Note: the PDK is modified. The flow below ran on ASAP7 with modified .lib files, in which the cells' delays, pin capacitances and power were randomly rescaled. The results are therefore not those of the original ASAP7. The other PDK files (.lef, .gds, wire RC) are unchanged.

<file path="config.mk">
export PLATFORM = asap7
export DESIGN_NAME = ping_pong_ctrl_w
export DESIGN_NICKNAME = d
export VERILOG_FILES = /design/src/rtl/ping_pong_ctrl_w_pkg.sv /design/src/rtl/ping_pong_ctrl_w_bank_port_mux.sv /design/src/rtl/ping_pong_ctrl_w.sv
export SDC_FILE = /design/constraint.sdc
export NUM_CORES = 1
export LEC_CHECK = 0
export BUFFER_PORTS_ARGS = -buffer_cell BUFx2_ASAP7_75t_R
export CAP_MARGIN = 25
export CORE_AREA = 3 3 9.7 9.9
export CORNER = TC
export DETAILED_ROUTE_END_ITERATION = 7
export DIE_AREA = 0 0 12.7 12.9
export GPL_TIMING_DRIVEN = 0
export PLACE_DENSITY = 0.89
export SLEW_MARGIN = 15
export SYNTH_ARGS = -nofsm -noshare
export SYNTH_HDL_FRONTEND = slang
export SYNTH_SLANG_ARGS = --single-unit
export TC_NLDM_LIB_FILES = /design/modified/asap7sc7p5t_AO_RVT_TT_nldm_211120.lib /design/modified/asap7sc7p5t_INVBUF_RVT_TT_nldm_220122.lib /design/modified/asap7sc7p5t_OA_RVT_TT_nldm_211120.lib /design/modified/asap7sc7p5t_SIMPLE_RVT_TT_nldm_211120.lib /design/modified/asap7sc7p5t_SEQ_RVT_TT_nldm_220123.lib
</file>
<file path="constraint.sdc">
# times in ps, capacitances in fF
create_clock -name clk -period 260 [get_ports clk]
set_clock_uncertainty 20 [all_clocks]
set_input_delay 39 -clock clk [delete_from_list [all_inputs] [get_ports clk]]
set_output_delay 39 -clock clk [all_outputs]
set_load 0.5 [all_outputs]
</file>
<file path="src/rtl/ping_pong_ctrl_w_pkg.sv">
// Shared types and derived sizing for the west ping-pong buffer controller.
package ping_pong_ctrl_w_pkg;

  typedef enum logic [1:0] {
    BANK_EMPTY    = 2'd0,
    BANK_FILLING  = 2'd1,
    BANK_FULL     = 2'd2,
    BANK_DRAINING = 2'd3
  } bank_state_e;

  typedef enum logic {
    W_IDLE  = 1'b0,
    W_SLICE = 1'b1
  } wr_fsm_e;

  typedef enum logic {
    R_IDLE = 1'b0,
    R_READ = 1'b1
  } rd_fsm_e;

  typedef enum logic [1:0] {
    DRV_NONE  = 2'd0,
    DRV_WRITE = 2'd1,
    DRV_READ  = 2'd2
  } port_drive_e;

  localparam int unsigned DEF_TOTAL_MODULES = 4;
  localparam int unsigned DEF_COL_X         = 16;
  localparam int unsigned DEF_TOTAL_INPUT_W = 2;

  function automatic int unsigned calc_beats_per_bank(input int unsigned depth,
                                                      input int unsigned modules);
    return depth / (2 * modules);
  endfunction

  function automatic int unsigned calc_pairs_per_bank(input int unsigned depth);
    return depth / 2;
  endfunction

  localparam int unsigned BEATS_PER_BANK =
    calc_beats_per_bank(DEF_COL_X * DEF_TOTAL_INPUT_W, DEF_TOTAL_MODULES);
  localparam int unsigned PAIRS_PER_BANK =
    calc_pairs_per_bank(DEF_COL_X * DEF_TOTAL_INPUT_W);

endpackage

</file>
<file path="src/rtl/ping_pong_ctrl_w_bank_port_mux.sv">
// Per-bank RAM port driver: the owning side (writer or reader) drives both ports.
module pp_bank_port_mux
  import ping_pong_ctrl_w_pkg::*;
#(
  parameter int unsigned ADDR_WIDTH = 5
) (
  input  logic                  wr_own,
  input  logic                  wr_en,
  input  logic [ADDR_WIDTH-1:0] wr_addra,
  input  logic [ADDR_WIDTH-1:0] wr_addrb,
  input  logic                  rd_own,
  input  logic                  rd_en,
  input  logic [ADDR_WIDTH-1:0] rd_addra,
  input  logic [ADDR_WIDTH-1:0] rd_addrb,
  output logic                  ena,
  output logic                  enb,
  output logic                  wea,
  output logic                  web,
  output logic [ADDR_WIDTH-1:0] addra,
  output logic [ADDR_WIDTH-1:0] addrb
);

  port_drive_e drive;

  always_comb begin
    drive = DRV_NONE;
    if (wr_own && wr_en) begin
      drive = DRV_WRITE;
    end else if (rd_own && rd_en) begin
      drive = DRV_READ;
    end
  end

  always_comb begin
    ena   = 1'b0;
    enb   = 1'b0;
    wea   = 1'b0;
    web   = 1'b0;
    addra = '0;
    addrb = '0;
    case (drive)
      DRV_WRITE: begin
        ena   = 1'b1;
        enb   = 1'b1;
        wea   = 1'b1;
        web   = 1'b1;
        addra = wr_addra;
        addrb = wr_addrb;
      end
      DRV_READ: begin
        ena   = 1'b1;
        enb   = 1'b1;
        addra = rd_addra;
        addrb = rd_addrb;
      end
      default: ;
    endcase
  end

endmodule

</file>
<file path="src/rtl/ping_pong_ctrl_w.sv">
// Two-bank west ping-pong buffer sequencer: producer slices fill one bank while
// the matmul consumer drains the other as address pairs.
//
// state    | meaning
// W_IDLE   | no beat in progress, or waiting for bank[wr_sel] to be EMPTY
// W_SLICE  | writing one module slice per cycle through both RAM ports
// R_IDLE   | waiting for bank[rd_sel] to become FULL
// R_READ   | issuing address pairs of bank[out_bank_sel] under valid/ready
module ping_pong_ctrl_w
  import ping_pong_ctrl_w_pkg::*;
#(
  parameter int unsigned TOTAL_MODULES = DEF_TOTAL_MODULES,
  parameter int unsigned COL_X         = DEF_COL_X,
  parameter int unsigned TOTAL_INPUT_W = DEF_TOTAL_INPUT_W,
  localparam int unsigned TOTAL_DEPTH  = COL_X * TOTAL_INPUT_W,
  localparam int unsigned ADDR_WIDTH   = $clog2(TOTAL_DEPTH),
  localparam int unsigned SLICE_W      = $clog2(TOTAL_MODULES)
) (
  input  logic                  clk,
  input  logic                  rst,
  input  logic                  in_valid,
  output logic                  in_ready,
  output logic [SLICE_W-1:0]    slicing_idx,
  output logic                  bank0_ena,
  output logic                  bank0_enb,
  output logic                  bank0_wea,
  output logic                  bank0_web,
  output logic [ADDR_WIDTH-1:0] bank0_addra,
  output logic [ADDR_WIDTH-1:0] bank0_addrb,
  output logic                  bank1_ena,
  output logic                  bank1_enb,
  output logic                  bank1_wea,
  output logic                  bank1_web,
  output logic [ADDR_WIDTH-1:0] bank1_addra,
  output logic [ADDR_WIDTH-1:0] bank1_addrb,
  output logic                  out_valid,
  input  logic                  out_ready,
  output logic                  out_last,
  output logic                  out_bank_sel,
  output logic [1:0]            bank_full
);

  localparam int unsigned BEATS  = calc_beats_per_bank(TOTAL_DEPTH, TOTAL_MODULES);
  localparam int unsigned PAIRS  = calc_pairs_per_bank(TOTAL_DEPTH);
  localparam int unsigned BEAT_W = (BEATS > 1) ? $clog2(BEATS) : 1;
  localparam int unsigned PAIR_W = $clog2(PAIRS) + 1;

  if (TOTAL_DEPTH % (2 * TOTAL_MODULES) != 0) begin : g_bad_beats
    $error("ping_pong_ctrl_w: TOTAL_DEPTH must be a multiple of 2*TOTAL_MODULES");
  end
  if (TOTAL_INPUT_W != 2) begin : g_bad_input_w
    $error("ping_pong_ctrl_w: TOTAL_INPUT_W must be 2 (one word per RAM port)");
  end

  bank_state_e bank_st [2];

  // write side
  wr_fsm_e               wr_state, wr_state_d;
  logic                  wr_sel;
  logic [SLICE_W-1:0]    slice_cnt;
  logic [BEAT_W-1:0]     beat_cnt;
  logic [ADDR_WIDTH-1:0] wr_ptr;
  logic [ADDR_WIDTH-1:0] wr_ptr_b;
  logic                  wr_active;
  logic                  slice_last;
  logic                  bank_done;
  logic                  wr_bank_avail;
  logic                  next_bank_empty;

  // read side
  rd_fsm_e               rd_state, rd_state_d;
  logic                  rd_sel;
  logic [PAIR_W-1:0]     pairs_issued;
  logic [ADDR_WIDTH-1:0] rd_addra;
  logic [ADDR_WIDTH-1:0] rd_addrb;
  logic                  rd_issue;
  logic                  rd_accept;
  logic                  rd_start;
  logic                  rd_free;

  assign wr_active       = (wr_state == W_SLICE) && in_valid;
  assign slice_last      = (slice_cnt == SLICE_W'(TOTAL_MODULES - 1));
  assign bank_done       = slice_last && (beat_cnt == BEAT_W'(BEATS - 1));
  assign wr_bank_avail   = (bank_st[wr_sel] == BANK_EMPTY) || (bank_st[wr_sel] == BANK_FILLING);
  assign next_bank_empty = (bank_st[~wr_sel] == BANK_EMPTY);
  assign wr_ptr_b        = wr_ptr + ADDR_WIDTH'(1);

  assign in_ready    = wr_active && slice_last;
  assign slicing_idx = slice_cnt;

  always_comb begin
    wr_state_d = wr_state;
    case (wr_state)
      W_IDLE: begin
        if (in_valid && wr_bank_avail) wr_state_d = W_SLICE;
      end
      W_SLICE: begin
        // A gap between beats parks the writer; a full bank with a busy
        // partner parks it until the reader frees that partner.
        if (!in_valid) begin
          wr_state_d = W_IDLE;
        end else if (bank_done && !next_bank_empty) begin
          wr_state_d = W_IDLE;
        end
      end
      default: wr_state_d = W_IDLE;
    endcase
  end

  always_ff @(posedge clk) begin
    if (rst) begin
      wr_state  <= W_IDLE;
      wr_sel    <= 1'b0;
      slice_cnt <= '0;
      beat_cnt  <= '0;
      wr_ptr    <= '0;
    end else begin
      wr_state <= wr_state_d;
      if (wr_active) begin
        if (slice_last) begin
          slice_cnt <= '0;
          if (bank_done) begin
            beat_cnt <= '0;
            wr_ptr   <= '0;
            wr_sel   <= ~wr_sel;
          end else begin
            beat_cnt <= beat_cnt + BEAT_W'(1);
            wr_ptr   <= wr_ptr + ADDR_WIDTH'(2);
          end
        end else begin
          slice_cnt <= slice_cnt + SLICE_W'(1);
          wr_ptr    <= wr_ptr + ADDR_WIDTH'(2);
        end
      end
    end
  end

  assign rd_addra  = {pairs_issued[ADDR_WIDTH-2:0], 1'b0};
  assign rd_addrb  = {pairs_issued[ADDR_WIDTH-2:0], 1'b1};
  assign rd_accept = out_valid && out_ready;
  assign rd_start  = (rd_state == R_IDLE) && (bank_st[rd_sel] == BANK_FULL);
  assign rd_issue  = (rd_state == R_READ) && (pairs_issued < PAIR_W'(PAIRS)) &&
                     (!out_valid || out_ready);
  assign rd_free   = (rd_state == R_READ) && rd_accept && out_last;

  always_comb begin
    rd_state_d = rd_state;
    case (rd_state)
      R_IDLE:  if (rd_start) rd_state_d = R_READ;
      R_READ:  if (rd_free)  rd_state_d = R_IDLE;
      default: rd_state_d = R_IDLE;
    endcase
  end

  always_ff @(posedge clk) begin
    if (rst) begin
      rd_state     <= R_IDLE;
      rd_sel       <= 1'b0;
      out_bank_sel <= 1'b0;
      pairs_issued <= '0;
      out_valid    <= 1'b0;
      out_last     <= 1'b0;
    end else begin
      rd_state <= rd_state_d;
      if (rd_start) begin
        out_bank_sel <= rd_sel;
        pairs_issued <= '0;
      end
      // RAM read latency is one cycle, so valid/last follow the issue.
      if (rd_issue) begin
        pairs_issued <= pairs_issued + PAIR_W'(1);
        out_valid    <= 1'b1;
        out_last     <= (pairs_issued == PAIR_W'(PAIRS - 1));
      end else if (rd_accept) begin
        out_valid <= 1'b0;
        out_last  <= 1'b0;
      end
      if (rd_free) begin
        rd_sel       <= ~rd_sel;
        pairs_issued <= '0;
      end
    end
  end

  always_ff @(posedge clk) begin
    if (rst) begin
      bank_st[0] <= BANK_EMPTY;
      bank_st[1] <= BANK_EMPTY;
    end else begin
      for (int i = 0; i < 2; i++) begin
        if (wr_active && (wr_sel == 1'(i))) begin
          if (bank_done) begin
            bank_st[i] <= BANK_FULL;
          end else if (bank_st[i] == BANK_EMPTY) begin
            bank_st[i] <= BANK_FILLING;
          end
        end
        if (rd_start && (rd_sel == 1'(i))) begin
          bank_st[i] <= BANK_DRAINING;
        end
        if (rd_free && (out_bank_sel == 1'(i))) begin
          bank_st[i] <= BANK_EMPTY;
        end
      end
    end
  end

  assign bank_full = {bank_st[1] == BANK_FULL, bank_st[0] == BANK_FULL};

  pp_bank_port_mux #(.ADDR_WIDTH(ADDR_WIDTH)) u_bank0_mux (
    .wr_own   (wr_sel == 1'b0),
    .wr_en    (wr_active),
    .wr_addra (wr_ptr),
    .wr_addrb (wr_ptr_b),
    .rd_own   ((rd_state == R_READ) && (out_bank_sel == 1'b0)),
    .rd_en    (rd_issue),
    .rd_addra (rd_addra),
    .rd_addrb (rd_addrb),
    .ena      (bank0_ena),
    .enb      (bank0_enb),
    .wea      (bank0_wea),
    .web      (bank0_web),
    .addra    (bank0_addra),
    .addrb    (bank0_addrb)
  );

  pp_bank_port_mux #(.ADDR_WIDTH(ADDR_WIDTH)) u_bank1_mux (
    .wr_own   (wr_sel == 1'b1),
    .wr_en    (wr_active),
    .wr_addra (wr_ptr),
    .wr_addrb (wr_ptr_b),
    .rd_own   ((rd_state == R_READ) && (out_bank_sel == 1'b1)),
    .rd_en    (rd_issue),
    .rd_addra (rd_addra),
    .rd_addrb (rd_addrb),
    .ena      (bank1_ena),
    .enb      (bank1_enb),
    .wea      (bank1_wea),
    .web      (bank1_web),
    .addra    (bank1_addra),
    .addrb    (bank1_addrb)
  );

  // Write enables of a bank must only come from the writer owning that bank.
  a_bank1_web_owner : assert property (@(posedge clk) disable iff (rst)
    bank1_web |-> wr_sel);
  a_bank0_web_owner : assert property (@(posedge clk) disable iff (rst)
    bank0_web |-> !wr_sel);
  a_no_shared_bank : assert property (@(posedge clk) disable iff (rst)
    !(wr_active && rd_issue && (out_bank_sel == wr_sel)));

endmodule

</file>
<file path="asap7_excerpts/config.mk">
# Some lines of asap7/config.mk
# The design's config.mk overrides what is set with ?=.
export DONT_USE_CELLS          = *x1p*_ASAP7* *xp*_ASAP7*
export DONT_USE_CELLS          += SDF* ICG*
export IO_PLACER_H             ?= M4
export IO_PLACER_V             ?= M5
export MIN_ROUTING_LAYER       ?= M2
export MIN_CLK_ROUTING_LAYER   ?= M4
export MAX_ROUTING_LAYER       ?= M7
</file>
<file path="asap7_excerpts/tech.lef">
# Some lines of asap7/lef/asap7_tech_1x_201209.lef
LAYER M1
  TYPE ROUTING ;
  DIRECTION VERTICAL ;
  PITCH 0.036 ;
  WIDTH 0.018 ;
END M1
LAYER M2
  TYPE ROUTING ;
  DIRECTION HORIZONTAL ;
  WIDTH 0.018 ;
  PITCH 0.045 0.036 ;
END M2
LAYER M3
  TYPE ROUTING ;
  DIRECTION VERTICAL ;
  PITCH 0.036 ;
  WIDTH 0.018 ;
END M3
LAYER M4
  TYPE ROUTING ;
  DIRECTION HORIZONTAL ;
  PITCH 0.048 ;
  WIDTH 0.024 ;
END M4
LAYER M5
  TYPE ROUTING ;
  DIRECTION VERTICAL ;
  PITCH 0.048 ;
  WIDTH 0.024 ;
END M5
LAYER M6
  TYPE ROUTING ;
  DIRECTION HORIZONTAL ;
  PITCH 0.064 ;
  WIDTH 0.032 ;
END M6
LAYER M7
  TYPE ROUTING ;
  DIRECTION VERTICAL ;
  PITCH 0.064 ;
  WIDTH 0.032 ;
  TYPE ROUTING ;
  DIRECTION VERTICAL ;
END M7
# Some lines of asap7/lef/asap7sc7p5t_28_R_1x_220121a.lef
SITE asap7sc7p5t
  CLASS CORE ;
  SIZE 0.054 BY 0.270 ;
END asap7sc7p5t
</file>
<file path="asap7_excerpts/setRC.tcl">
# Some lines of asap7/setRC.tcl
# Resistance in kohm and capacitance in fF, per um of wire. Final timing uses extracted values instead.
set_layer_rc -layer M2 -resistance 4.62311E-02 -capacitance 1.84542E-01
set_layer_rc -layer M3 -resistance 3.63251E-02 -capacitance 1.53955E-01
set_layer_rc -layer M4 -resistance 2.03083E-02 -capacitance 1.89434E-01
set_layer_rc -layer M5 -resistance 1.93005E-02 -capacitance 1.71593E-01
set_layer_rc -layer M6 -resistance 1.18619E-02 -capacitance 1.76146E-01
set_layer_rc -layer M7 -resistance 1.25311E-02 -capacitance 1.47030E-01
set_wire_rc -signal -resistance 3.23151E-02 -capacitance 1.73323E-01
set_wire_rc -clock -resistance 5.13971E-02 -capacitance 1.44549E-01
</file>
<file path="asap7_excerpts/modified/cells.lib">
/* modified .lib: these are not the original PDK's values */
/* An excerpt, not the whole library; the values are the modified ones that the flow read. Cells:
   for some kinds of gate, the type with the most total area after synthesis of the first run. Some
   cells of the worst setup path after layout of the first run are included. Delay tables are given
   for some arcs of that path, cut to the rows and columns near its slews and loads. Where several
   tables fit an arc's edges, the slowest sets its delay; tables that set no delay on this path are
   left out. Further tables are examples, with their first few index points only. All files have the
   units and conditions of the first. Other cells, attributes and tables are omitted. */
/* /design/modified/asap7sc7p5t_AO_RVT_TT_nldm_211120.lib (modified) */
library (asap7sc7p5t_AO_RVT_TT_nldm_211120) {
  delay_model : table_lookup;
  capacitive_load_unit (1,ff);
  leakage_power_unit : "1pW";
  time_unit : "1ps";
  voltage_unit : "1V";
  nom_voltage : 0.7;
  lu_table_template (delay_template_7x7_x1) {
    variable_1 : input_net_transition;
    variable_2 : total_output_net_capacitance;
  }
  cell (AO21x1_ASAP7_75t_R) {
    area : 0.08748;
    leakage_power () {
      value : 101.92;
    }
    pin (Y) {
      direction : output;
      function : "(A1 * A2) + (B)";
      timing () {
        related_pin : "A1";
        timing_sense : positive_unate;
        timing_type : combinational;
        cell_rise (delay_template_7x7_x1) {
          index_1 ("5, 10");
          index_2 ("0.72, 1.44");
          values ( \
            "11.9482, 14.2934", \
            "12.7422, 15.0862" \
          );
        }
      }
    }
    pin (A1) {
      direction : input;
      capacitance : 0.561585;
    }
    pin (A2) {
      direction : input;
      capacitance : 0.57572;
    }
    pin (B) {
      direction : input;
      capacitance : 0.576444;
    }
  }
}
/* /design/modified/asap7sc7p5t_INVBUF_RVT_TT_nldm_220122.lib (modified) */
library (asap7sc7p5t_INVBUF_RVT_TT_nldm_211120) {
  lu_table_template (delay_template_7x7_x1) {
    variable_1 : input_net_transition;
    variable_2 : total_output_net_capacitance;
  }
  power_lut_template (power_template_7x7_x1) {
    variable_1 : input_transition_time;
    variable_2 : total_output_net_capacitance;
  }
  cell (BUFx2_ASAP7_75t_R) {
    area : 0.0729;
    leakage_power () {
      value : 109.141;
    }
    pin (Y) {
      direction : output;
      function : "A";
      internal_power () {
        related_pin : "A";
        rise_power (power_template_7x7_x1) {
          index_1 ("5, 10");
          index_2 ("1.44, 2.88");
          values ( \
            "0.116441, 0.12201", \
            "0.113999, 0.119105" \
          );
        }
      }
    }
    pin (A) {
      direction : input;
      capacitance : 0.609078;
    }
  }
  cell (BUFx3_ASAP7_75t_R) {
    area : 0.08748;
    pin (Y) {
      direction : output;
      function : "A";
      timing () {
        related_pin : "A";
        timing_sense : positive_unate;
        timing_type : combinational;
        cell_rise (delay_template_7x7_x1) {
          index_1 ("5, 10, 20, 40, 80");
          index_2 ("1.44, 2.88");
          values ( \
            "10.8885, 12.5975", \
            "12.1467, 13.8472", \
            "14.4835, 16.1671", \
            "18.1952, 19.929", \
            "23.2051, 25.0333" \
          );
        }
        cell_fall (delay_template_7x7_x1) {
          index_1 ("10, 20, 40");
          index_2 ("1.44, 2.88, 5.76");
          values ( \
            "13.0164, 14.6021, 17.2698", \
            "15.636, 17.2078, 19.8607", \
            "20.0423, 21.6959, 24.4367" \
          );
        }
      }
    }
    pin (A) {
      direction : input;
      capacitance : 0.717733;
    }
  }
  cell (INVx1_ASAP7_75t_R) {
    area : 0.04374;
    leakage_power () {
      value : 25.5794;
    }
    pin (Y) {
      direction : output;
      function : "!A";
      timing () {
        related_pin : "A";
        timing_sense : negative_unate;
        timing_type : combinational;
        cell_fall (delay_template_7x7_x1) {
          index_1 ("40, 80, 160");
          index_2 ("0.72, 1.44");
          values ( \
            "9.2883, 12.4758", \
            "12.1502, 16.6025", \
            "15.7629, 21.8672" \
          );
        }
      }
    }
    pin (A) {
      direction : input;
      capacitance : 0.613729;
    }
  }
}
/* /design/modified/asap7sc7p5t_OA_RVT_TT_nldm_211120.lib (modified) */
library (asap7sc7p5t_OA_RVT_TT_nldm_211120) {
  lu_table_template (delay_template_7x7_x1) {
    variable_1 : input_net_transition;
    variable_2 : total_output_net_capacitance;
  }
  power_lut_template (power_template_7x7_x1) {
    variable_1 : input_transition_time;
    variable_2 : total_output_net_capacitance;
  }
  cell (OAI22x1_ASAP7_75t_R) {
    area : 0.1458;
    leakage_power () {
      value : 128.439;
    }
    pin (Y) {
      direction : output;
      function : "(!A1 * !A2) + (!B1 * !B2)";
      timing () {
        related_pin : "B1";
        timing_sense : negative_unate;
        timing_type : combinational;
        when : "(A1 * A2 * !B2)";
        cell_rise (delay_template_7x7_x1) {
          index_1 ("5, 10, 20");
          index_2 ("1.44, 2.88");
          values ( \
            "11.6977, 16.085", \
            "12.7476, 17.1578", \
            "14.8067, 19.2419" \
          );
        }
      }
      internal_power () {
        related_pin : "B2";
        when : "(!A1 * A2 * !B1)";
        rise_power (power_template_7x7_x1) {
          index_1 ("5, 10");
          index_2 ("0.72, 1.44, 2.88");
          values ( \
            "0.279502, 0.280113, 0.281246", \
            "0.275078, 0.275184, 0.278234" \
          );
        }
      }
    }
    pin (A1) {
      direction : input;
      capacitance : 1.02746;
    }
    pin (A2) {
      direction : input;
      capacitance : 1.15987;
    }
    pin (B1) {
      direction : input;
      capacitance : 0.939598;
    }
    pin (B2) {
      direction : input;
      capacitance : 1.07692;
    }
  }
}
/* /design/modified/asap7sc7p5t_SIMPLE_RVT_TT_nldm_211120.lib (modified) */
library (asap7sc7p5t_SIMPLE_RVT_TT_nldm_211120) {
  lu_table_template (delay_template_7x7_x1) {
    variable_1 : input_net_transition;
    variable_2 : total_output_net_capacitance;
  }
  cell (AND3x1_ASAP7_75t_R) {
    area : 0.08748;
    leakage_power () {
      value : 61.4636;
    }
    pin (Y) {
      direction : output;
      function : "(A * B * C)";
      timing () {
        related_pin : "A";
        timing_sense : positive_unate;
        timing_type : combinational;
        cell_rise (delay_template_7x7_x1) {
          index_1 ("5, 10");
          index_2 ("0.72, 1.44");
          values ( \
            "20.37, 23.8876", \
            "21.5751, 25.1367" \
          );
        }
      }
    }
    pin (A) {
      direction : input;
      capacitance : 0.566165;
    }
    pin (B) {
      direction : input;
      capacitance : 0.530894;
    }
    pin (C) {
      direction : input;
      capacitance : 0.530198;
    }
  }
  cell (NAND2x1_ASAP7_75t_R) {
    area : 0.08748;
    leakage_power () {
      value : 43.793;
    }
    pin (Y) {
      direction : output;
      function : "(!A) + (!B)";
      timing () {
        related_pin : "A";
        timing_sense : negative_unate;
        timing_type : combinational;
        cell_rise (delay_template_7x7_x1) {
          index_1 ("5, 10");
          index_2 ("0.72, 1.44");
          values ( \
            "5.70741, 7.33772", \
            "6.65088, 8.3347" \
          );
        }
      }
    }
    pin (A) {
      direction : input;
      capacitance : 1.01989;
    }
    pin (B) {
      direction : input;
      capacitance : 1.02004;
    }
  }
  cell (NOR2x1_ASAP7_75t_R) {
    area : 0.08748;
    leakage_power () {
      value : 64.009;
    }
    pin (Y) {
      direction : output;
      function : "(!A * !B)";
      timing () {
        related_pin : "A";
        timing_sense : negative_unate;
        timing_type : combinational;
        cell_rise (delay_template_7x7_x1) {
          index_1 ("5, 10, 20");
          index_2 ("0.72, 1.44");
          values ( \
            "7.02708, 9.15136", \
            "8.16553, 10.3066", \
            "9.97305, 12.3555" \
          );
        }
      }
    }
    pin (A) {
      direction : input;
      capacitance : 0.86117;
    }
    pin (B) {
      direction : input;
      capacitance : 0.874775;
    }
  }
  cell (OR3x1_ASAP7_75t_R) {
    area : 0.08748;
    leakage_power () {
      value : 62.2355;
    }
    pin (Y) {
      direction : output;
      function : "(A) + (B) + (C)";
      timing () {
        related_pin : "B";
        timing_sense : positive_unate;
        timing_type : combinational;
        cell_fall (delay_template_7x7_x1) {
          index_1 ("10, 20");
          index_2 ("0.72, 1.44, 2.88");
          values ( \
            "26.285, 29.5837, 35.0465", \
            "28.4888, 31.7889, 37.2486" \
          );
        }
      }
    }
    pin (A) {
      direction : input;
      capacitance : 0.63883;
    }
    pin (B) {
      direction : input;
      capacitance : 0.597307;
    }
    pin (C) {
      direction : input;
      capacitance : 0.597616;
    }
  }
  cell (OR3x2_ASAP7_75t_R) {
    area : 0.10206;
    pin (Y) {
      direction : output;
      function : "(A) + (B) + (C)";
      timing () {
        related_pin : "A";
        timing_sense : positive_unate;
        timing_type : combinational;
        cell_fall (delay_template_7x7_x1) {
          index_1 ("5, 10, 20");
          index_2 ("1.44, 2.88");
          values ( \
            "30.0876, 33.9109", \
            "31.0621, 34.8775", \
            "33.45, 37.2616" \
          );
        }
      }
    }
    pin (A) {
      direction : input;
      capacitance : 0.638777;
    }
    pin (B) {
      direction : input;
      capacitance : 0.595201;
    }
    pin (C) {
      direction : input;
      capacitance : 0.626908;
    }
  }
  cell (TIELOx1_ASAP7_75t_R) {
    area : 0.04374;
    leakage_power () {
      value : 0.960242;
    }
    pin (L) {
      direction : output;
      function : "0";
    }
  }
  cell (XOR2x2_ASAP7_75t_R) {
    area : 0.16038;
    leakage_power () {
      value : 117.255;
    }
    pin (Y) {
      direction : output;
      function : "(A * !B) + (!A * B)";
      timing () {
        related_pin : "A";
        timing_sense : positive_unate;
        timing_type : combinational;
        when : "!B";
        cell_rise (delay_template_7x7_x1) {
          index_1 ("5, 10, 20");
          index_2 ("1.44, 2.88, 5.76");
          values ( \
            "16.798, 19.6469, 24.5294", \
            "17.6777, 20.5247, 25.4071", \
            "19.3088, 22.1425, 27.0079" \
          );
        }
      }
    }
    pin (A) {
      direction : input;
      capacitance : 0.764295;
    }
    pin (B) {
      direction : input;
      capacitance : 0.806786;
    }
  }
}
/* /design/modified/asap7sc7p5t_SEQ_RVT_TT_nldm_220123.lib (modified) */
library (asap7sc7p5t_SEQ_RVT_TT_nldm_220123) {
  lu_table_template (delay_template_7x7) {
    variable_1 : input_net_transition;
    variable_2 : total_output_net_capacitance;
  }
  power_lut_template (passive_power_template_7x1) {
    variable_1 : input_transition_time;
  }
  cell (DFFHQNx1_ASAP7_75t_R) {
    area : 0.2916;
    leakage_power () {
      value : 188.384;
    }
    pin (QN) {
      direction : output;
      function : "IQN";
      timing () {
        related_pin : "CLK";
        timing_sense : non_unate;
        timing_type : rising_edge;
        cell_rise (delay_template_7x7) {
          index_1 ("10, 20, 40, 80");
          index_2 ("1.44, 2.88, 5.76");
          values ( \
            "55.6293, 63.8849, 77.7229", \
            "59.0194, 67.2741, 81.1132", \
            "64.6385, 72.8991, 86.7338", \
            "72.3636, 80.6293, 94.4686" \
          );
        }
      }
    }
    pin (CLK) {
      direction : input;
      capacitance : 0.52221;
      internal_power () {
        when : "(!D * !QN)";
        fall_power (passive_power_template_7x1) {
          index_1 ("5, 10");
          values ( \
            "0.504977, 0.501956" \
          );
        }
      }
    }
    pin (D) {
      direction : input;
      capacitance : 0.614704;
    }
    ff (IQN,IQNN) {
      clocked_on : "CLK";
      next_state : "!D";
    }
  }
}
</file>
# results with the modified .lib
# Word level (Yosys, flattened, before mapping)
# Memories as Yosys holds them, arrays and structs flattened. A register that Yosys moved wholly into a read port is not among the register bits.
# Index checks and enable logic that the tools add are counted.
# totals
latch_bits,0
ram_bits,4
out_inout_bits,36
mem_count,1
mem_bits_ro,0
register_bits,21
# mem_list
memory,depth,width,read_ports,rd_clocked_by_memory_dff,write_ports,line,rtl
bank_st,2,2,5,2,2,ping_pong_ctrl_w.sv:55,bank_state_e bank_st [2];
# op_classes
shifts,0
n_mux,71
bitwise,13
n_lt_le_gt_ge,1
addsub,5
mul,0
n_reduce_logical,36
n_eq_ne,11
div,0
# op_table
operator,count
1-bit two-way mux,47
5-bit case mux with 2 select lines,4
2-bit two-way mux,14
1-bit logical AND,21
5-bit two-way mux,4
"2-bit equality test, second input constant",7
"5-bit by 1-bit adder with 5-bit output, second input constant",2
2-bit logical NOT,4
1-bit bitwise OR,8
"2-bit by 1-bit equality test with 1-bit output, second input constant",3
2-bit OR reduction,3
"5-bit by 2-bit adder with 5-bit output, second input constant",1
"5-bit by 4-bit equality test with 1-bit output, second input constant",1
"5-bit less-than comparator, second input constant",1
1-bit NOT,5
"2-bit by 1-bit adder with 2-bit output, second input constant",2
1-bit case mux with 2 select lines,2
2-bit nonzero test,2
3-bit AND reduction,1
1-bit logical NOT,2
1-bit logical OR,2
2-bit AND reduction,1

# Depth between registers and ports, before layout
# Gate-level depths: netlist of the first run.
# logic_depth
depth_word,10
mapped_depth,8

# Hierarchy
# From an unflattened synthesis of the first run, not the netlist that was laid out.
# hier_totals
hier_cells,240
area_unflattened_um2,26.638
# modules_own_cells
module,cells_each,area_per_inst_um2,n_inst
ping_pong_ctrl_w,160,19.173,1
pp_bank_port_mux,40,3.732,2

# Worst setup path before layout of the first run
# No wires, ideal clock.
# synth_path
path_type,reg2out
from,register out_valid
to,output port bank1_addrb[1]
arrival_time_ps,194.4
slack_ps,6.6
path_buffers,2
path_stages_with_launch,7
t_required_ps,201.0
path_cell_list,DFFHQNx1 -> NOR2x1 -> OR3x2 -> OR3x1 -> BUFx3 -> OAI22x1 -> BUFx2
# synth_between
elab_chain_cells,8
word_cells_on_any_way,9
classes_between,2 x eq/ne; 3 x mux; 4 x reduce/logical
# synth_lines
element,line,rtl
"start, declared",ping_pong_ctrl_w.sv:36,"output logic out_valid,"
"start signal, assigned",ping_pong_ctrl_w.sv:161,out_valid <= 1'b0;
"start signal, assigned",ping_pong_ctrl_w.sv:172,out_valid <= 1'b1;
"start signal, assigned",ping_pong_ctrl_w.sv:175,out_valid <= 1'b0;
1-bit logical NOT *,ping_pong_ctrl_w.sv:143,(!out_valid || out_ready);
1-bit logical OR *,ping_pong_ctrl_w.sv:143,
1-bit logical AND *,ping_pong_ctrl_w.sv:142,assign rd_issue = (rd_state == R_READ) && (pairs_issued < PAIR_W'(PAIRS)) &&
1-bit logical AND *,ping_pong_ctrl_w_bank_port_mux.sv:29,end else if (rd_own && rd_en) begin
2-bit two-way mux *,ping_pong_ctrl_w_bank_port_mux.sv:29,
2-bit two-way mux *,ping_pong_ctrl_w_bank_port_mux.sv:27,if (wr_own && wr_en) begin
2-bit equality test / 2-bit by 1-bit equality test with 1-bit output (equally long branches),ping_pong_ctrl_w_bank_port_mux.sv:41,case (drive)
5-bit case mux with 2 select lines *,ping_pong_ctrl_w_bank_port_mux.sv:41,
"end, declared",ping_pong_ctrl_w.sv:35,"output logic [ADDR_WIDTH-1:0] bank1_addrb,"
# Every way passes the cells marked *; elsewhere a longest branch is shown, timed or not.

# Worst setup path in the final report of the first run
# layout_path
from,register pairs_issued[4]
to,output port bank1_addrb[1]
# layout_between
elab_chain_cells,8
word_cells_on_any_way,9
classes_between,1 x order compare; 2 x eq/ne; 3 x mux; 3 x reduce/logical
# layout_lines
element,line,rtl
"start, declared",ping_pong_ctrl_w.sv:73,logic [PAIR_W-1:0] pairs_issued;
"start signal, assigned",ping_pong_ctrl_w.sv:171,pairs_issued <= pairs_issued + PAIR_W'(1);
5-bit less-than comparator *,ping_pong_ctrl_w.sv:142,
1-bit logical AND * (2 in series),ping_pong_ctrl_w.sv:142,
1-bit logical AND *,ping_pong_ctrl_w_bank_port_mux.sv:29,
2-bit two-way mux *,ping_pong_ctrl_w_bank_port_mux.sv:29,
2-bit two-way mux *,ping_pong_ctrl_w_bank_port_mux.sv:27,
2-bit equality test / 2-bit by 1-bit equality test with 1-bit output (equally long branches),ping_pong_ctrl_w_bank_port_mux.sv:41,
5-bit case mux with 2 select lines *,ping_pong_ctrl_w_bank_port_mux.sv:41,
# Marks and branches as above.

# Cells and area after synthesis of the first run, for the excerpt's cell types
# synth_cells_by_type
lib_cell,count,total_area_um2
DFFHQNx1,26,7.582
OAI22x1,15,2.187
BUFx2,17,1.239
OR3x1,14,1.225
AO21x1,12,1.050
AND3x1,11,0.962
NOR2x1,9,0.787
INVx1,16,0.700
NAND2x1,7,0.612
XOR2x2,3,0.481
BUFx3,4,0.350
OR3x2,1,0.102
TIELOx1,1,0.044
other types (19),56,6.051
all cells,192,23.372

# Cell delays on the worst setup path of the routed design of the first run
# Extracted parasitics: loads include the wires, and delays are computed at the effective capacitance, not at the whole load.
# layout_launch
path_type,reg2out
launch_clk_at_ps,35.8
# layout_arcs
lib_cell,arc,edges,wire_delay_in_ps,input_transition_ps,fanout,output_load_fF,arc_delay_ps,t_out_ps
DFFHQNx1,CLK -> QN,rise -> rise,0.0,30.9,5,3.32,72.3,108.1
INVx1,A -> Y,rise -> fall,0.3,43.2,1,0.70,9.4,117.8
OR3x2,A -> Y,fall -> fall,0.1,10.2,3,2.51,33.8,151.7
OR3x1,B -> Y,fall -> fall,0.4,17.1,1,0.81,28.3,180.3
BUFx3,A -> Y,fall -> fall,0.1,12.4,3,4.04,16.2,196.6
OAI22x1,B1 -> Y,fall -> rise,0.3,10.2,2,1.65,13.4,210.2
BUFx3,A -> Y,rise -> rise,0.2,22.2,1,1.07,14.4,224.8
BUFx3,A -> Y,rise -> rise,0.1,5.7,1,0.97,10.5,235.4
# layout_path_end
arrival_time_ps,235.6
t_required_ps,201.0
slack_ps,-34.6

# results with the modified .lib
==> results of run 1 <==
[cells by family after synthesis]
logic type | Yosys count | share of synthesized area
other cells | 1 | 0.00187
compound gates | 50 | 0.256
xor+xnor | 4 | 0.0274
flops | 26 | 0.324
buf+inv | 45 | 0.127
simple gates | 66 | 0.263
[metal layers]
layer  vias up  wire length [um]
M7           -                 0
M6           0                 0
M5           0                18
M4          20                77
M3         131               249
M2        1012               209
M1         777                 -
[sequential cells by signal, summed over array words and instances (netlist names), named ones only]
signal        flops
out_bank_sel      1
out_valid         1
rd_state          1
bank_st           4
wr_state          1
wr_sel            1
rd_sel            1
out_last          1
slicing_idx       2
pairs_issued      5
wr_ptr            4
beat_cnt          2
[how the worst max path moves through the flow]
stage / from / endpoint / slack (ps) / cells after the start
floorplan: out_valid / bank1_addrb[1] / 7 / 6
global placement: out_valid / bank1_addrb[1] / -12 / 7
detailed placement: out_valid / bank1_addrb[1] / -15 / 7
CTS: pairs_issued[4] / bank1_addrb[1] / -36 / 7
global route: pairs_issued[4] / bank1_addrb[1] / -43 / 7
finish: pairs_issued[4] / bank1_addrb[1] / -35 / 7
[per-stage QoR]
step                      TNS [ps]  setup slack [ps]
after floorplan                  0              6.59
after global routing          -691             -42.8
after CTS                     -514             -36.1
after global placement       -14.9             -12.3
final                         -521             -34.6
after detailed placement     -27.7             -14.8
[tightest hold or removal path: stages]
cell     delay [ps]
BUFx2            11
BUFx6f           12
NOR2x1            9
AOI22x1           7
[final cells by class]
class                   count  area (um2)  area share
inverters                  22        1.12      0.0374
multi-input cells         120        12.8       0.426
flip-flops and latches     26        7.58       0.253
well taps                  48        1.40      0.0467
plain buffers              22        1.92      0.0642
tie cells                   2      0.0875     0.00292
repair buffers             56        4.88       0.163
clock buffers               3       0.219     0.00729
[repair_timing]
action,4_1_cts,5_1_grt
endpoints found under the setup margin,24,23
cloned,0,0
pin swaps,13,8
setup buffers,12,7
resized for setup,28,8
hold endpoints to repair,6,0
hold buffers,3,0
[cell usage in the layout, fill, tap and decap left out, drive strengths merged]
cell / Yosys / routed
XNOR2: 1 / 1
INV: 22 / 22
BUF: 23 / 81
OA211: 5 / 5
OA21: 5 / 5
AND3: 13 / 13
AND5: 2 / 2
OA33: 2 / 2
NAND2: 7 / 7
AND2: 10 / 10
AO221: 2 / 2
OAI21: 5 / 5
AOI21: 3 / 3
DFFHQN: 26 / 26
XOR2: 3 / 3
OR2: 2 / 2
TIELO: 1 / 2
AO21: 12 / 12
AND4: 4 / 4
OR3: 15 / 15
NOR2: 9 / 9
AOI22: 1 / 1
OR4: 4 / 4
OAI22: 15 / 15
[power breakdown]
part / total (uW) / switching, uW / internal, uW / leakage, uW
Clock: 43.5 / 35.3 / 8.20 / 0.000164
Combinational: 52.5 / 30.1 / 22.4 / 0.0203
Sequential: 115 / 4.76 / 110 / 0.00470
Total: 211 / 70.2 / 141 / 0.0251
==> summary.txt, run 1 <==
Status
  – Status: finished, violations left
  – Failing checks: negative setup slack

STA
  – Fin crit period: 295 ps
  – Hold slack: 4.79 ps
  – Hold Vio Cnt, Final: 0
  – RSZ-0062 raised after global routing: true
  – Slew Limit Fails: 0
  – Period utilization: 1.13
  – Max-slew headroom: 0.805
  – Worst Tran Pin Value: 62.4 ps
  – Fmax: 3.39 GHz
  – Worst Slack Setup Final: -34.6 ps
  – Endpoints failing setup: 21

Synth
  – Post-Syn Instances: 192
  – Post-synthesis sequential area ratio: 0.324
  – Cell Area, Synth: 23.4 um2
  – Cell variety after synth: 32
  – Ranking of synthesized cells by area: DFFHQNx1 32%, OAI22x1 9.4%, BUFx2 5.3%
  – Most used DFF post-synth: DFFHQNx1
  – Commonest cells in the netlist: 26 x DFFHQNx1, 17 x BUFx2, 16 x INVx1
  – Post-synth top area share: 0.324
  – Asr flop ratio synth: 0
  – Area leader, netlist: DFFHQNx1
  – Synthesis warning total: 1
  – Mean post-synth cell area: 0.122 um2
  – Most common cell in the netlist: DFFHQNx1
  – Synth Register Bits: 26

Final layout
  – Cell area after layout: 30.0 um2
  – # diodes: 0
  – Final Instance Count excl. Fillers: 299
  – Core Util, Final: 0.697
  – Net total in the final layout: 257
  – Layout area overhead: 28.3%
  – Share of layout cells above drive strength 1: 0.482
  – Fillers: 196

Global route
  – All-layer global routing usage: 0.0400
  – GRT busiest layer: M2
  – Vias in the first global route: 1793
  – M2 usage: 0.0892
  – Total gr overflow: 0
  – Global-route wire length before repair: 860 um
  – GRT M3 Usage: 0.0758
  – M4 usage: 0.0177
  – Largest net degree at the start of global routing: 14

Critical path
  – R2R Path Start: wr_sel
  – Startpoint types: flop
  – Crit Path Max Fanout: 5
  – Worst Path Buf+Inv: 4
  – Cell family with most CP delay: flip-flops
  – Slowest CP cell: DFFHQNx1
  – R2r setup slk: 2 ps
  – CP Capture Type: output pin
  – CP required: 201 ps
  – Worst path cell trace: INVx1, OR3x2, OR3x1, BUFx3, OAI22x1, BUFx3, BUFx3
  – Most used cell, CP: BUFx3
  – Crit Path Category: reg2out
  – Reg2reg end: bank_st[0][0]
  – R2R cell count: 10
  – Worst Path Arrival: 236 ps
  – Crit-path max cell delay: 72 ps

Drt
  – Vias per std cell: 6.49
  – # DRC: 0
  – Initial drt markers: 63
  – Routed wire length: 554 um
  – Routed Antenna Nets: 0
  – Via count: 1940
  – WL/cell: 1.85 um
  – DR pass1 iterations: 4

Clocking
  – Reg clk slew, reported paths: 31 ps
  – Worst-case clock buffer depth: 2
  – H-tree depth: 1
  – Root buffer cell: BUFx2
  – # clock sinks: 26
  – CTS tree: built
  – Clock Latency Late Sink: 36 ps
  – CTS buffer count: 3

Floorplan
  – Die Span Y: 12.9 um
  – Core region area: 43.0 um2
  – Die area: 164 um2
  – Initial Utilization: 0.543
  – I/O pin total: 40
  – Row Count: 24
  – Chip width: 12.7 um

Placed design
  – DP HPWL: 411 um
  – DP Area: 27.4 um2
  – Port-buffer cells: 36
  – Inst Count DP: 277
  – GP Congestion: 0.521

Power
  – PwrDens: 7030 nW/um2
  – Tot Pwr: 211 uW
  – Maximum vdd drop: 2030 uV
  – Pleak: 0.0251 uW

Hold path
  – Worst hold-check path type: in2reg
  – Hold Path Sink: bank_st[1][0]
  – Cells on Worst Hold Path: 4
  – Worst Hold Launch: rst

Flow run
  – Max Cap Viol: 0
Note: power is estimated with default switching activity, not from simulation.
==> run 2: changes to the inputs <==
CORE_AREA = 3 3 11.6 8.4   (was 3 3 9.7 9.9)
CTS_BUF_LIST = BUFx4_ASAP7_75t_R   (was not set)
DIE_AREA = 0 0 14.6 11.4   (was 0 0 12.7 12.9)
# results with the modified .lib
==> summary.txt, run 2 (synthesis gave the netlist of run 1 again) <==
Status
  – Status: finished, violations left
  – Failing checks: negative setup slack

Power
  – Maximum vdd drop: 2650 uV (+30%)
  – Pleak: 0.0259 uW (+3.2%)
  – PwrDens: 7480 nW/um2 (+6.4%)
  – Tot Pwr: 227 uW (+7.6%)

Global route
  – Vias in the first global route: 1720 (-4.1%)
  – Largest net degree at the start of global routing: 16 (+2)
  – Global-route wire length before repair: 856 um (-0.47%)
  – Total gr overflow: 0 (unchanged)
  – All-layer global routing usage: 0.0383 (-0.00168)

Floorplan
  – Row Count: 19 (-21%)
  – Die Span Y: 11.4 um (-12%)
  – Chip width: 14.6 um (+15%)
  – Core region area: 43.8 um2 (+1.7%)
  – Die area: 166 um2 (+1.6%)
  – Initial Utilization: 0.534 (-0.00904)
  – I/O pin total: 40 (unchanged)

Critical path
  – Slowest CP cell: DFFHQNx1
  – Worst Path Buf+Inv: 4 (unchanged)
  – Cell family with most CP delay: flip-flops
  – Worst Path Arrival: 234 ps (about the same)
  – Crit Path Max Fanout: 5 (unchanged)
  – Worst path cell trace: INVx1, OR3x2, OR3x1, BUFx3, OAI22x1, BUFx3, BUFx3
  – Most used cell, CP: BUFx3
  – CP Capture Type: output pin
  – Startpoint types: flop
  – Crit Path Category: reg2out
  – Crit-path max cell delay: 69 ps (-4 ps)
  – CP required: 201 ps (about the same)

Drt
  – M4 Routed Length: 70 um (-9.1%)
  – DR pass1 iterations: 4 (unchanged)
  – Routed Antenna Nets: 0 (unchanged)
  – Wire length on M2: 248 um (+19%)
  – Initial drt markers: 59 (-6.3%)
  – WL/cell: 1.90 um (+2.5%)
  – Vias per std cell: 6.57 (+1.3%)
  – Routed wire length: 560 um (+1.1%)
  – # DRC: 0 (unchanged)
  – M3 wire length: 225 um (-9.6%)
  – Via count: 1939 (-0.052%)

Clocking
  – Clock Latency Late Sink: 39 ps (+3 ps)
  – Root buffer cell: BUFx4
  – H-tree depth: 1 (unchanged)
  – # clock sinks: 26 (unchanged)
  – Worst-case clock buffer depth: 2 (unchanged)
  – CTS tree: built
  – CTS buffer count: 3 (unchanged)
  – Reg clk slew, reported paths: 22 ps (-9 ps)

STA
  – Period utilization: 1.13 (-0.00492)
  – Max-slew headroom: 0.787 (-0.0185)
  – Setup_tns: -560 ps (-39.1 ps)
  – Fin crit period: 293 ps (-1.28 ps)
  – Slew Limit Fails: 0 (unchanged)
  – Worst Slack Setup Final: -33.3 ps (+1.28 ps)
  – RSZ-0062 raised after global routing: true
  – Fmax: 3.41 GHz (+0.44%)
  – Endpoints failing setup: 20 (-4.8%)
  – Worst Tran Pin Value: 68.3 ps (+5.91 ps)
  – Hold Vio Cnt, Final: 0 (unchanged)

Placed design
  – DP HPWL: 424 um (+3.2%)
  – DP Area: 27.1 um2 (-1.1%)
  – GP Congestion: 0.527 (+1.2%)
  – Port-buffer cells: 36 (unchanged)

Flow run
  – Max Cap Viol: 0 (unchanged)

Final layout
  – Layout area overhead: 29.8%
  – Net total in the final layout: 262 (+1.9%)
  – Highest-count cells in the layout ignoring fill and taps: 46 x BUFx3, 30 x BUFx2, 26 x DFFHQNx1
  – Commonest non-fill, non-tap cell in the layout: BUFx3
  – Max reg flops: 5 (unchanged)
  – Register area: 7.58 um2 (unchanged)
  – Area taken by multi-input logic gates: 12.8 um2 (unchanged)
  – # diodes: 0 (unchanged)
  – Cell area after layout: 30.3 um2 (+1.1%)
  – Largest registers: pairs_issued x5, bank_st x4, wr_ptr x4
  – Fillers: 223 (+14%)
  – Core Util, Final: 0.693 (-0.00394)
  – Share of layout cells above drive strength 1: 0.494 (+0.0121)
  – Top reg by flops: pairs_issued

Hold path
  – Worst hold-check path type: in2reg
==> run 2: cell count changes in the layout (fill, tap and decap cells not counted) <==
cell | previous run | this run
BUFx2 | 32 | 30
BUFx4 | 0 | 3
INVx2 | 5 | 3
INVx4 | 0 | 1
INVx3 | 1 | 3
BUFx3 | 42 | 46
==> run 2: per-stage QoR <==
step / hold slack [ps] / instances / setup WS (ps)
finish: 4.04 / 295 / -33.3
global route: 3.56 / 295 / -42.3
CTS: 3.31 / 287 / -34.5
detailed placement: 28.3 / 267 / -14.0
global placement: 28.2 / 267 / -13.5
floorplan: 21.6 / 193 / 6.59
==> run 2: final timing paths <==
| path | startpoint | end | slack, ps | cells past startpoint |
|---|---|---|---|---|
| hold reg to reg | out_last | out_last | 42 | 2 |
| hold / removal | rst | bank_st[1][0] | 4 | 4 |
| setup reg to reg | wr_state | beat_cnt[1] | 9 | 8 |
| setup / recovery | pairs_issued[4] | bank1_addrb[1] | -33 | 7 |
==> run 2: report_power, final <==
group          internal, uW  total [uW]  switching (uW)
clock                  15.6        56.4            40.8
sequential              110         115            4.77
combinational          24.1        55.4            31.3
total                   150         227            76.9
==> run 2: tightest hold or removal path, stage by stage <==
cell and delay (ps):
BUFx2 11, BUFx6f 12, NOR2x1 9, AOI22x1 7
==> run 2: area by class of cell <==
class	count	share of cell area
Clock inverter	1	0.00288
Timing Repair Buffer	61	0.175
Tie cell	2	0.00288
Clock buffer	3	0.0101
Multi-Input combinational cell	120	0.421
Buffer	22	0.0630
Sequential cell	26	0.250
Inverter	22	0.0380
Tap cell	38	0.0365
==> run 2: per-layer routing <==
| metal | up-vias | share of wire | GRT usage |
|---|---|---|---|
| M1 | 788 | - | - |
| M2 | 987 | 0.44 | 0.0994 |
| M3 | 141 | 0.40 | 0.0618 |
| M4 | 23 | 0.13 | 0.0193 |
| M5 | 0 | 0.027 | 0.00686 |
| M6 | 0 | 0 | 0 |
| M7 | - | 0 | 0 |
==> run 2: what timing repair did <==
item | CTS | global route
endpoints found under the setup margin | 24 | 20
hold buffers | 3 | 0
pin swaps | 5 | 9
gates cloned | 0 | 0
setup buffers | 14 | 8
gates resized for setup | 22 | 12
endpoints found under the hold margin | 6 | 0
==> run 3: changes to the inputs <==
ABC_AREA = 1   (was not set)
CORE_AREA = 3 3 12.1 8.7   (was 3 3 11.6 8.4)
CTS_CLUSTER_SIZE = 20   (was not set)
DIE_AREA = 0 0 15.1 11.7   (was 0 0 14.6 11.4)
PLACE_DENSITY = 0.88   (was 0.89)
# results with the modified .lib
==> summary.txt, run 3 <==
Status
  – Failing checks: negative setup slack
  – Status: finished, violations left

Synth
  – XOR/XNOR share of the synthesized area: 0.00623 (-0.0212)
  – Post-synthesis sequential area ratio: 0.294 (-0.0301)
  – Most common cell in the netlist: INVx1
  – Asr flop ratio synth: 0 (unchanged)
  – Simple-Gate Fraction of Synth Area: 0.332 (+0.0696)
  – Largest family of logic cells by synthesized area: simple AND/OR/NAND/NOR gates
  – Synthesis warning total: 1 (unchanged)
  – Area leader, netlist: DFFHQNx1
  – Mean post-synth cell area: 0.116 um2 (-5.1%)
  – Cell Area, Synth: 25.8 um2 (+10%)
  – Synth Register Bits: 26 (unchanged)
  – Commonest cells in the netlist: 31 x INVx1, 30 x NAND2x1, 26 x DFFHQNx1, 26 x NOR2x1, 17 x AO21x1
  – Post-Syn Instances: 223 (+16%)
  – Adder-cell area share of the yosys netlist: 0 (unchanged)
  – Most used DFF post-synth: DFFHQNx1
  – Compound-Gate Fraction of Synth Area: 0.246 (-0.0102)
  – Post-synth top area share: 0.294 (-0.0301)
  – Cell variety after synth: 25 (-22%)
  – Ranking of synthesized cells by area: DFFHQNx1 29%, NAND2x1 10%, NOR2x1 8.8%

Critical path
  – CP required: 201 ps (about the same)
  – Worst path cell trace: NOR2x2, BUFx6f, NAND2x2, INVx5, OR3x1, BUFx6f, OAI22x1, BUFx3
  – Slowest CP cell: DFFHQNx1
  – Worst Path Arrival: 217 ps (-17 ps)
  – R2r setup slk: 44 ps (+35 ps)
  – R2R cell count: 9 (+1)
  – Reg2reg end: pairs_issued[3]
  – Crit-path max cell delay: 64 ps (-4 ps)
  – Crit Path Category: reg2out
  – CP startpoint: wr_state
  – CP Capture Type: output pin
  – Startpoint types: flop
  – Crit path to: bank0_addra[3]
  – Crit Path Max Fanout: 8 (+3)
  – R2R Path Start: rd_state
  – Most used cell, CP: BUFx6f

Clocking
  – Reg clk slew, reported paths: 21 ps (about the same)
  – CTS buffer count: 3 (unchanged)
  – # clock sinks: 26 (unchanged)
  – Clock Latency Late Sink: 40 ps (about the same)
  – Worst-case clock buffer depth: 2 (unchanged)
  – Root buffer cell: BUFx4
  – H-tree depth: 1 (unchanged)
  – CTS tree: built

STA
  – Worst Tran Pin Value: 66.8 ps (-1.49 ps)
  – Period utilization: 1.06 (-0.0660)
  – Fmax: 3.62 GHz (+6.2%)
  – Fin crit period: 276 ps (-17.2 ps)
  – RSZ-0062 raised after global routing: true
  – Worst Slack Setup Final: -16.2 ps (+17.2 ps)
  – Endpoints failing setup: 17 (-15%)
  – Max-slew headroom: 0.791 (+0.00466)
  – Hold Vio Cnt, Final: 0 (unchanged)
  – Slew Limit Fails: 0 (unchanged)
  – Setup_tns: -239 ps (+321 ps)

Floorplan
  – Die area: 177 um2 (+6.1%)
  – Core region area: 49.0 um2 (+12%)
  – I/O pin total: 40 (unchanged)
  – Die Span Y: 11.7 um (+2.6%)
  – Row Count: 20 (+1)
  – Initial Utilization: 0.526 (-0.00809)
  – Chip width: 15.1 um (+3.4%)

Final layout
  – Max reg flops: 5 (unchanged)
  – Cell area after layout: 31.7 um2 (+4.5%)
  – Share of layout cells above drive strength 1: 0.339 (-0.155)
  – Commonest non-fill, non-tap cell in the layout: BUFx2
  – Highest-count cells in the layout ignoring fill and taps: 33 x BUFx2, 30 x INVx1, 29 x NAND2x1
  – # diodes: 0 (unchanged)
  – Net total in the final layout: 282 (+7.6%)
  – Layout area overhead: 23.0%
  – Largest registers: pairs_issued x5, bank_st x4, wr_ptr x4
  – Top reg by flops: pairs_issued
  – Final Instance Count excl. Fillers: 317 (+7.5%)

Power
  – Clock power share: 0.245 (-0.003)
  – Pleak: 0.0240 uW (-7.5%)
  – Tot Pwr: 221 uW (-2.5%)
  – Comb power frac: 0.241 (-0.003)
  – Int Pwr: 142 uW (-5.1%)
  – Seq pwr share: 0.515 (+0.008)
  – Switch Pwr: 78.8 uW (+2.4%)
  – PwrDens: 6980 nW/um2 (-6.7%)
  – Sw frac: 0.356 (+0.0173)
  – Maximum vdd drop: 3020 uV (+14%)

Global route
  – Total gr overflow: 0 (unchanged)
  – Global-route wire length before repair: 877 um (+2.5%)
  – All-layer global routing usage: 0.0381 (-0.000160)
  – Vias in the first global route: 1721 (+0.058%)
  – Largest net degree at the start of global routing: 15 (-1)

Placed design
  – DP Area: 29.6 um2 (+9.0%)
  – Inst Count DP: 300 (+12%)
  – DP HPWL: 468 um (+10%)
  – GP Congestion: 0.504 (-4.3%)
  – Port-buffer cells: 36 (unchanged)

Drt
  – Routed wire length: 572 um (+2.1%)
  – Routed Antenna Nets: 0 (unchanged)
  – Initial drt markers: 21 (-64%)
  – Via count: 1993 (+2.8%)
  – WL/cell: 1.80 um (-4.9%)
  – # DRC: 0 (unchanged)
  – DR pass1 iterations: 2 (-2)
  – Vias per std cell: 6.29 (-4.3%)

Flow run
  – Max Cap Viol: 0 (unchanged)

Hold path
  – Worst hold-check path type: in2reg
[run 3: cell count changes in the layout (fill, tap and decap cells not counted), sizes merged, moves of 5 or more]
cell,before,now
OA211,5,0
AO21,12,17
AND2,10,2
NAND3,0,10
AOI21,3,12
INV,23,37
NAND2,7,32
AND3,13,7
BUF,86,69
OR3,15,6
NOR2,9,28
[run 3: power by group through the flow]
stage | Clock (uW) | Sequential [uW] | Combinational [uW]
detailed placement | 0 | 118 | 49.2
global placement | 0 | 118 | 48.7
CTS | 54.4 | 114 | 52.9
finish | 54.1 | 114 | 53.2
global route | 57.7 | 114 | 56.5
floorplan | 0 | 118 | 39.4
[run 3: worst min-delay path by stage]
| stage | slack (ps) | endpoint | depth (start not counted) | start |
|---|---|---|---|---|
| 2_1_floorplan | 30 | out_valid | 2 | out_ready |
| 3_3_place_gp | 37 | pairs_issued[4] | 3 | pairs_issued[4] |
| 3_5_place_dp | 38 | pairs_issued[4] | 3 | pairs_issued[4] |
| 4_1_cts | 0.5 | out_valid | 3 | out_ready |
| 5_1_grt | 0.6 | out_valid | 3 | out_ready |
| 6_report | 0.1 | out_valid | 3 | out_ready |
[run 3: layer usage]
metal  vias to the layer above  share of wire  wire [um]  track usage
M5                           0          0.044         25      0.00937
M6                           0              0          0            0
M4                          17           0.13         75       0.0193
M7                           -              0          0            0
M2                        1026           0.43        246       0.0976
M3                         135           0.39        224       0.0606
M1                         815              -          -            -
[run 3: cell type report]
class	instances	area (um2)
plain buffers	17	1.36
clock buffers	3	0.306
clock inverters	1	0.0583
fillers	236	17.3
inverters	36	1.75
multi-input cells	143	15.2
flip-flops and latches	26	7.58
well taps	40	1.17
tie cells	2	0.0875
repair buffers	49	4.20
[run 3: timing repair]
| action | in CTS | in global routing |
|---|---|---|
| hold buffers | 0 | 0 |
| setup buffers | 12 | 1 |
| pin swaps | 6 | 5 |
| endpoints found under the setup margin | 19 | 20 |
| resized for setup | 20 | 2 |
[run 3: per-stage QoR]
step	util	hold WS, ps	setup WS [ps]
floorplan	-	30.5	24.1
global placement	0.604	36.6	1.75
detailed placement	0.604	37.9	-1.72
CTS	0.644	0.457	-17.2
global route	0.647	0.615	-25.0
finish	0.647	0.126	-16.2
[run 3: critical path, delay by kind of cell, from the launching register on]
family          cells  cell delay (ps)
buf+inv             4               50
simple gates        3               51
compound gates      1               10
flops               1               64
[run 3: cells by family (layout without fill, tap and decap cells)]
logic type      after synthesis  after routing
other cells                   1              2
xor+xnor                      1              1
buf+inv                      53            106
simple gates                 86             86
compound gates               56             56
flops                        26             26
